==> config.mk <==
export PLATFORM = asap7
export DESIGN_NAME = divu_unit
export DESIGN_NICKNAME = d
export VERILOG_FILES = /design/src/rtl/divu_unit.sv
export SDC_FILE = /design/constraint.sdc
export NUM_CORES = 1
export LEC_CHECK = 0
export BUFFER_PORTS_ARGS = -buffer_cell BUFx2_ASAP7_75t_R
export CAP_MARGIN = 20
export CORE_ASPECT_RATIO = 0.75
export CORE_UTILIZATION = 55
export CORNER = TC
export DETAILED_ROUTE_END_ITERATION = 10
export PLACE_DENSITY = 0.79
export SYNTH_ARGS = -nofsm -noshare
export SYNTH_HDL_FRONTEND = slang
export SYNTH_SLANG_ARGS = --single-unit
==> constraint.sdc <==
# times in ps, capacitances in fF
create_clock -name clk -period 505 [get_ports clk]
set_input_delay 75.75 -clock clk [delete_from_list [all_inputs] [get_ports clk]]
set_output_delay 75.75 -clock clk [all_outputs]
set_load 2 [all_outputs]
==> src/rtl/divu_unit.sv <==
`default_nettype none
// ============================================================================
// Module      : divu_unit
// Description : Sequential radix-2 restoring divider for MIPS DIV/DIVU.
//               The result is {remainder, quotient}, and busy stalls HI/LO readers.
// Revision    : 1.0 - initial release
// ============================================================================
module divu_unit #(
    parameter int WIDTH = 32,
    parameter int CNT_W = 5
) (
    input  logic                 clk,
    input  logic                 rst,
    input  logic                 start,
    input  logic                 is_signed,
    input  logic [WIDTH-1:0]     dataA,
    input  logic [WIDTH-1:0]     dataB,
    output logic                 busy,
    output logic                 done,
    output logic [2*WIDTH-1:0]   dataOut,
    output logic                 div_zero
);

    typedef enum logic [1:0] {
        S_IDLE = 2'd0,
        S_CALC = 2'd1,
        S_FIX  = 2'd2,
        S_DONE = 2'd3
    } state_t;

    localparam logic [CNT_W-1:0] C_CNT_LAST = CNT_W'(WIDTH - 1);
    localparam logic [CNT_W-1:0] C_CNT_ONE  = CNT_W'(1);

    state_t                state_q, state_d;
    logic [CNT_W-1:0]      cnt_q, cnt_d;
    logic [WIDTH-1:0]      rem_q, rem_d;
    logic [WIDTH-1:0]      quot_q, quot_d;
    logic [WIDTH-1:0]      dvsr_q, dvsr_d;
    logic                  qs_q, qs_d;
    logic                  rs_q, rs_d;
    logic                  dz_path_q, dz_path_d;
    logic [2*WIDTH-1:0]    data_out_q, data_out_d;
    logic                  div_zero_q, div_zero_d;

    logic [WIDTH:0]        w_rem_sh;
    logic [WIDTH:0]        w_trial;
    logic [WIDTH-1:0]      w_abs_a;
    logic [WIDTH-1:0]      w_abs_b;
    logic [WIDTH-1:0]      w_quot_fix;
    logic [WIDTH-1:0]      w_rem_fix;

    always_comb begin
        state_d    = state_q;
        cnt_d      = cnt_q;
        rem_d      = rem_q;
        quot_d     = quot_q;
        dvsr_d     = dvsr_q;
        qs_d       = qs_q;
        rs_d       = rs_q;
        dz_path_d  = dz_path_q;
        data_out_d = data_out_q;
        div_zero_d = div_zero_q;

        // The dividend is held in quot and shifts into rem one bit per cycle.
        w_rem_sh   = {rem_q, quot_q[WIDTH-1]};
        w_trial    = w_rem_sh - {1'b0, dvsr_q};
        w_abs_a    = (is_signed && dataA[WIDTH-1]) ? -dataA : dataA;
        w_abs_b    = (is_signed && dataB[WIDTH-1]) ? -dataB : dataB;
        w_quot_fix = qs_q ? -quot_q : quot_q;
        w_rem_fix  = rs_q ? -rem_q  : rem_q;

        case (state_q)
            S_IDLE: begin
                if (start) begin
                    if (dataB == '0) begin
                        // Zero divisor publishes immediately, then passes
                        // through FIX untouched so done lands two cycles out.
                        data_out_d = {dataA, {WIDTH{1'b1}}};
                        div_zero_d = 1'b1;
                        dz_path_d  = 1'b1;
                        state_d    = S_FIX;
                    end else begin
                        quot_d    = w_abs_a;
                        dvsr_d    = w_abs_b;
                        qs_d      = (dataA[WIDTH-1] ^ dataB[WIDTH-1]) & is_signed;
                        rs_d      = dataA[WIDTH-1] & is_signed;
                        rem_d     = '0;
                        cnt_d     = C_CNT_LAST;
                        dz_path_d = 1'b0;
                        state_d   = S_CALC;
                    end
                end
            end
            S_CALC: begin
                if (!w_trial[WIDTH]) begin
                    rem_d  = w_trial[WIDTH-1:0];
                    quot_d = {quot_q[WIDTH-2:0], 1'b1};
                end else begin
                    rem_d  = w_rem_sh[WIDTH-1:0];
                    quot_d = {quot_q[WIDTH-2:0], 1'b0};
                end
                if (cnt_q == '0) begin
                    state_d = S_FIX;
                end else begin
                    cnt_d = cnt_q - C_CNT_ONE;
                end
            end
            S_FIX: begin
                if (!dz_path_q) begin
                    data_out_d = {w_rem_fix, w_quot_fix};
                    div_zero_d = 1'b0;
                end
                state_d = S_DONE;
            end
            S_DONE: begin
                state_d = S_IDLE;
            end
            default: begin
                state_d = S_IDLE;
            end
        endcase
    end

    always_ff @(posedge clk) begin
        if (rst) begin
            state_q    <= S_IDLE;
            cnt_q      <= '0;
            rem_q      <= '0;
            quot_q     <= '0;
            dvsr_q     <= '0;
            qs_q       <= 1'b0;
            rs_q       <= 1'b0;
            dz_path_q  <= 1'b0;
            data_out_q <= '0;
            div_zero_q <= 1'b0;
        end else begin
            state_q    <= state_d;
            cnt_q      <= cnt_d;
            rem_q      <= rem_d;
            quot_q     <= quot_d;
            dvsr_q     <= dvsr_d;
            qs_q       <= qs_d;
            rs_q       <= rs_d;
            dz_path_q  <= dz_path_d;
            data_out_q <= data_out_d;
            div_zero_q <= div_zero_d;
        end
    end

    assign busy     = (state_q != S_IDLE);
    assign done     = (state_q == S_DONE);
    assign dataOut  = data_out_q;
    assign div_zero = div_zero_q;

endmodule
`default_nettype wire
==> impl_metrics.json, run 1 <==
{
  "outcome": "finished clean",
  "viasPerCell": 8.32,
  "setup_violations": 0,
  "hold_viol_final": 0,
  "cts.clk_slew.worst_paths_ps": 19,
  "route.detailed.drc": 0,
  "seqPwrFrac": 0.317,
  "syn_area_um2": 185,
  "grt_pass1_wl_mm": 6.35,
  "port-buffer-count": 134,
  "fin_skew_ps": 6.49,
  "n_fill_cell": 1673,
  "fmax_ghz": 2.02,
  "ys_types": 39,
  "peakVddDrop_mv": 3.71,
  "cp.arrival_ps": 572,
  "coreArea_um2": 331,
  "fin_tns_setup_ps": 0,
  "synthTopCellsByCount": "DFFHQNx1, XNOR2x2, INVx1",
  "required_ps": 582,
  "m4_usage": 0.0291,
  "use_m2": 0.296,
  "rows": 58,
  "dpl_cell_area_um2": 196,
  "synth_top_area_share": 0.270,
  "syn_nets": 1531,
  "p_sw_frac": 0.359,
  "syn_inst": 1462,
  "fin_area_um2": 203,
  "fin_crit_sh": 0.981,
  "die_x_um": 23.2,
  "grt_max_degree": 60,
  "num-nets-final": 1642,
  "postLayoutCoreUtil": 0.614,
  "first_iter_violations": 470,
  "ctsHoldBuffers": 0,
  "cp_max_fo": 21,
  "power.leakage_nw": 189,
  "io_pins": 135,
  "die_h_um": 17.9,
  "hp-class": "primary input to register",
  "combPwrFrac": 0.465,
  "grt_pass1_vias": 12700,
  "drive_gt1_frac": 0.458,
  "worst_pin_slew_ps": 244,
  "dieArea_um2": 414,
  "clockBufferDepth": 2,
  "syn_area_per_cell_um2": 0.126,
  "wl_mm": 4.13,
  "start_util": 0.558,
  "grt_usage": 0.117,
  "areaGrowthSynthToFinish_pct": 9.98,
  "htreeDepth": 4,
  "cts_root_buf": "BUFx4",
  "cp-end-kind": "register",
  "yosysWarnings": 1,
  "dp.cells": 1670,
  "routabilityCongestion": 0.599,
  "instances_no_fill": 1702,
  "routedWlPerCell_um": 2.43,
  "cts_buffers": 17,
  "min_period_ps": 496,
  "grt_use_m3": 0.227,
  "cts_sinks": 171,
  "p_clk_frac": 0.218,
  "fin_ws_ps": 9.48,
  "p_int_mw": 1.15,
  "max_cap_violations": 0,
  "slew_viol_final": 0,
  "relSlewSlack": 0.238,
  "synthFlopType": "DFFHQNx1",
  "dpl.hpwl_mm": 3.12,
  "synth_area_leaders": "DFFHQNx1, XNOR2x2, AO21x1",
  "pre_cts_slack_ps": -5.89,
  "synthArstFlopShare": 0,
  "ys_seq_area_frac": 0.270,
  "power_switching_mw": 0.645,
  "tritoncts": "built",
  "crit_type": "register to register",
  "cellPowerDensity_nw_per_um2": 8850,
  "first_pass_iters": 4,
  "antenna_cells": 0,
  "yosysTopAreaCell": "DFFHQNx1",
  "grt_most_used_layer": "M2",
  "grt_overflow": 0,
  "rsz0062_at_grt": "false",
  "start_kind": "register",
  "ys_ff_latch": 171,
  "ant_nets": 0,
  "dr_total_vias": 14200,
  "clock_latency_ps": 88
}
==> power groups by stage <==
stage	registers, mW	logic [mW]	clock network [mW]
final	0.569	0.836	0.392
after global routing	0.572	0.867	0.406
after detailed placement	0.583	0.826	0
after floorplan	0.561	0.720	0
after CTS	0.568	0.830	0.393
after global placement	0.583	0.817	0
==> critical path: stages (launching register included) <==
cell and delay, ps:
DFFHQNx1 65, NAND2x1 26, FAx1 28, INVx1 18, MAJx2 28, MAJx2 26, AO21x1 30, AO32x1 45
AO211x2 39, AO211x2 43, AND2x2 67, OA222x2 54, NOR2x1 10
==> cells in the final DEF (no fill, tap or decap), drive strengths merged, types with 4 or more instances in the layout <==
master	count
AO21	118
INV	164
BUF	210
OR3	51
OAI22	4
NOR2	45
OR4	12
OAI21	22
OA21	44
NAND2	85
XOR2	19
XNOR2	171
AOI211	33
MAJ	18
OR5	4
AND2	99
AO211	4
AND5	7
AO32	33
OA211	81
CKINVDC	5
OR2	31
AND3	46
AND4	17
AO221	36
AOI21	8
OA222	28
AO22	10
DFFHQN	171
==> cell families (layout without fill, tap and decap cells) <==
group           count (synthesis)  after routing  share of synthesized area
xor+xnor                      190            190                      0.165
flops                         171            171                      0.270
fa+ha+maj                      19             19                     0.0139
buf+inv                       255            379                     0.0768
compound gates                428            428                      0.279
simple gates                  399            399                      0.195
==> registers in the layout (all words and copies together) (netlist names) <==
| signal | count |
|---|---|
| dataOut | 64 |
| dvsr_q | 32 |
| quot_q | 32 |
| rem_q | 32 |
| cnt_q | 5 |
| state_q | 2 |
| div_zero | 1 |
| dz_path_q | 1 |
| qs_q | 1 |
| rs_q | 1 |
==> timing repair <==
item | 4_1_cts | 5_1_grt
hold endpoints to repair | 0 | 0
setup buffers | 0 | 0
setup endpoints to repair | 0 | 4
resized for setup | 0 | 1
==> area by class of cell <==
type	count	area, um2	share of cell area
Multi-Input combinational cell	1036	121	0.594
Sequential cell	171	49.9	0.246
Timing Repair Buffer	189	15.2	0.0750
Inverter	158	6.91	0.0340
Clock buffer	21	4.65	0.0229
Tap cell	116	3.38	0.0167
Clock inverter	11	2.36	0.0116
==> per-stage QoR <==
stage                     hold slack (ps)  power [mW]
after floorplan                      56.4        1.28
after global placement               58.4        1.40
after detailed placement             58.2        1.41
after CTS                            7.29        1.79
after global routing                 5.57        1.85
final                                9.59        1.80
==> worst paths after layout <==
check / from / endpoint / slack, ps / depth (start not counted)
worst min register to register: dataOut[50] / dataOut[50] / 58 / 1
worst max register to register: quot_q[31] / quot_q[0] / 9 / 12
worst min-delay path: rst / quot_q[20] / 10 / 2
worst max-delay path: quot_q[31] / quot_q[0] / 9 / 12
==> layer usage <==
metal,wire length [um],share of wire
M4,465,0.11
M3,1970,0.48
M2,1590,0.39
M6,0,0
M5,101,0.024
M7,0,0
Note: power is estimated with default switching activity, not from simulation.
==> run 2: changes to the inputs <==
--- a/config.mk
+++ b/config.mk
@@ -12,6 +12,7 @@
 export CORNER = TC
 export DETAILED_ROUTE_END_ITERATION = 10
 export PLACE_DENSITY = 0.79
+export SETUP_SLACK_MARGIN = 15.0
 export SYNTH_ARGS = -nofsm -noshare
 export SYNTH_HDL_FRONTEND = slang
 export SYNTH_SLANG_ARGS = --single-unit
==> run 2 against run 1 <==
Against the previous run:
- core utilization down 0.22 points
- maximum frequency is 5.1% higher
- flip-flop and latch count unchanged
- non-clock buffer count shrank 6
- sequential share of layout area up 0.088 points
- via count grew 1.2%
- combinational power hardly changed
- clock power rose by 9.4%
- first-iteration DRC count is 20% lower
- count of clock-buffer cells in the layout up 5
- critical endpoint is now rem_q[4]
- largest cell class unchanged
- largest power group unchanged
- highest routed layer unchanged
==> impl_metrics.json, run 2 (synthesis gave the netlist of run 1 again) <==
{
  "outcome": "finished clean",
  "worst_pin_slew_ps": 248,
  "cts.clk_slew.worst_paths_ps": 18,
  "dieArea_um2": 414,
  "areaGrowthSynthToFinish_pct": 9.59,
  "first_iter_violations": 376,
  "rsz0062_at_grt": "false",
  "cp-end-kind": "register",
  "ant_nets": 0,
  "grt_pass1_vias": 12800,
  "start_util": 0.558,
  "hold_viol_final": 0,
  "fin_area_um2": 202,
  "antenna_cells": 0,
  "drive_gt1_frac": 0.456,
  "hold_slack_ps": 21.6,
  "cts_buffers": 17,
  "layout_common_cells": "XNOR2x2, DFFHQNx1, INVx1",
  "pre_cts_slack_ps": 1.60,
  "min_period_ps": 472,
  "cp_max_fo": 13,
  "fin_ws_ps": 33.3,
  "first_pass_iters": 4,
  "io_pins": 135,
  "largest_register_ff_count": 64,
  "fmax_ghz": 2.12,
  "fin_crit_sh": 0.934,
  "dpl_cell_area_um2": 195,
  "viasPerCell": 8.45,
  "power.leakage_nw": 190,
  "routabilityCongestion": 0.596,
  "dpl.hpwl_mm": 3.14,
  "die_h_um": 17.9,
  "cts_sinks": 171,
  "wl_mm": 4.16,
  "crit_type": "register to register",
  "clockBufferDepth": 2,
  "p_total_mw": 1.84,
  "tritoncts": "built",
  "coreArea_um2": 331,
  "grt_pass1_wl_mm": 6.44,
  "hp-class": "primary input to register",
  "grt_overflow": 0,
  "htreeDepth": 4,
  "fin_skew_ps": 6.46,
  "die_x_um": 23.2,
  "route.detailed.drc": 0,
  "clock_latency_ps": 88,
  "num-nets-final": 1636,
  "peakVddDrop_mv": 3.55,
  "fin_tns_setup_ps": 0,
  "rows": 58,
  "start_kind": "register",
  "grt_usage": 0.118,
  "cellPowerDensity_nw_per_um2": 9070,
  "grt_max_degree": 60,
  "dr_total_vias": 14300,
  "cp.arrival_ps": 544,
  "port-buffer-count": 134,
  "max_cap_violations": 0,
  "slew_viol_final": 0,
  "setup_violations": 0,
  "routedWlPerCell_um": 2.45,
  "relSlewSlack": 0.224,
  "required_ps": 577,
  "cts_root_buf": "BUFx4"
}
[run 2: cell count changes in the layout (fill, tap and decap cells not counted), sizes merged]
cell | before | now
CKINVDC | 5 | 0
BUF | 210 | 209
[run 2: final timing paths]
kind | endpoint | cells after the start | slack (ps) | start
worst min register to register | dataOut[57] | 1 | 59 | dataOut[57]
worst min-delay path | dvsr_q[24] | 3 | 22 | dataB[24]
worst max-delay path | rem_q[4] | 14 | 33 | dvsr_q[0]
worst max register to register | rem_q[4] | 14 | 33 | dvsr_q[0]
[run 2: cell type report]
| cell class | instances | area (um2) |
|---|---|---|
| clock inverters | 6 | 0.612 |
| fillers | 1667 | 128 |
| flip-flops and latches | 171 | 49.9 |
| well taps | 116 | 3.38 |
| inverters | 158 | 6.91 |
| repair buffers | 183 | 14.8 |
| multi-input cells | 1036 | 121 |
| clock buffers | 26 | 6.07 |
[run 2: routing by layer]
layer  GRT usage  wire [um]  vias to the layer above
M7             0          0                        -
M6             0          0                        0
M5        0.0236        109                        0
M4        0.0299        474                      149
M3         0.230       1970                     1040
M2         0.295       1610                     7802
M1             -          -                     5348
[run 2: worst max-delay path: stages, from the launching register on]
cell and delay, ps:
DFFHQNx1 54, INVx1 18, NAND2x1 14, FAx1 33, INVx1 17, MAJx2 32
MAJx2 30, AO21x1 29, AO32x1 44, AO211x2 33, AO211x2 35, BUFx4f 30
AO21x1 28, XNOR2x2 30, AO32x1 24
[run 2: where the power goes]
| group | internal, mW | leakage [nW] | switching, mW |
|---|---|---|---|
| logic | 0.442 | 142 | 0.393 |
| registers | 0.499 | 38.2 | 0.0717 |
| clock network | 0.261 | 10.0 | 0.168 |
[run 2: per-stage QoR]
| stage | utilization | instances |
|---|---|---|
| 3_3_place_gp | 0.591 | 1663 |
| 5_1_grt | 0.612 | 1696 |
| 2_1_floorplan | - | 1462 |
| 4_1_cts | 0.611 | 1695 |
| 3_5_place_dp | 0.591 | 1663 |
| 6_report | 0.612 | 1696 |
[run 2: timing repair]
| action | in CTS | in global routing |
|---|---|---|
| setup buffers | 0 | 1 |
| hold buffers | 0 | 0 |
| setup endpoints to repair | 0 | 27 |
| resized for setup | 0 | 5 |
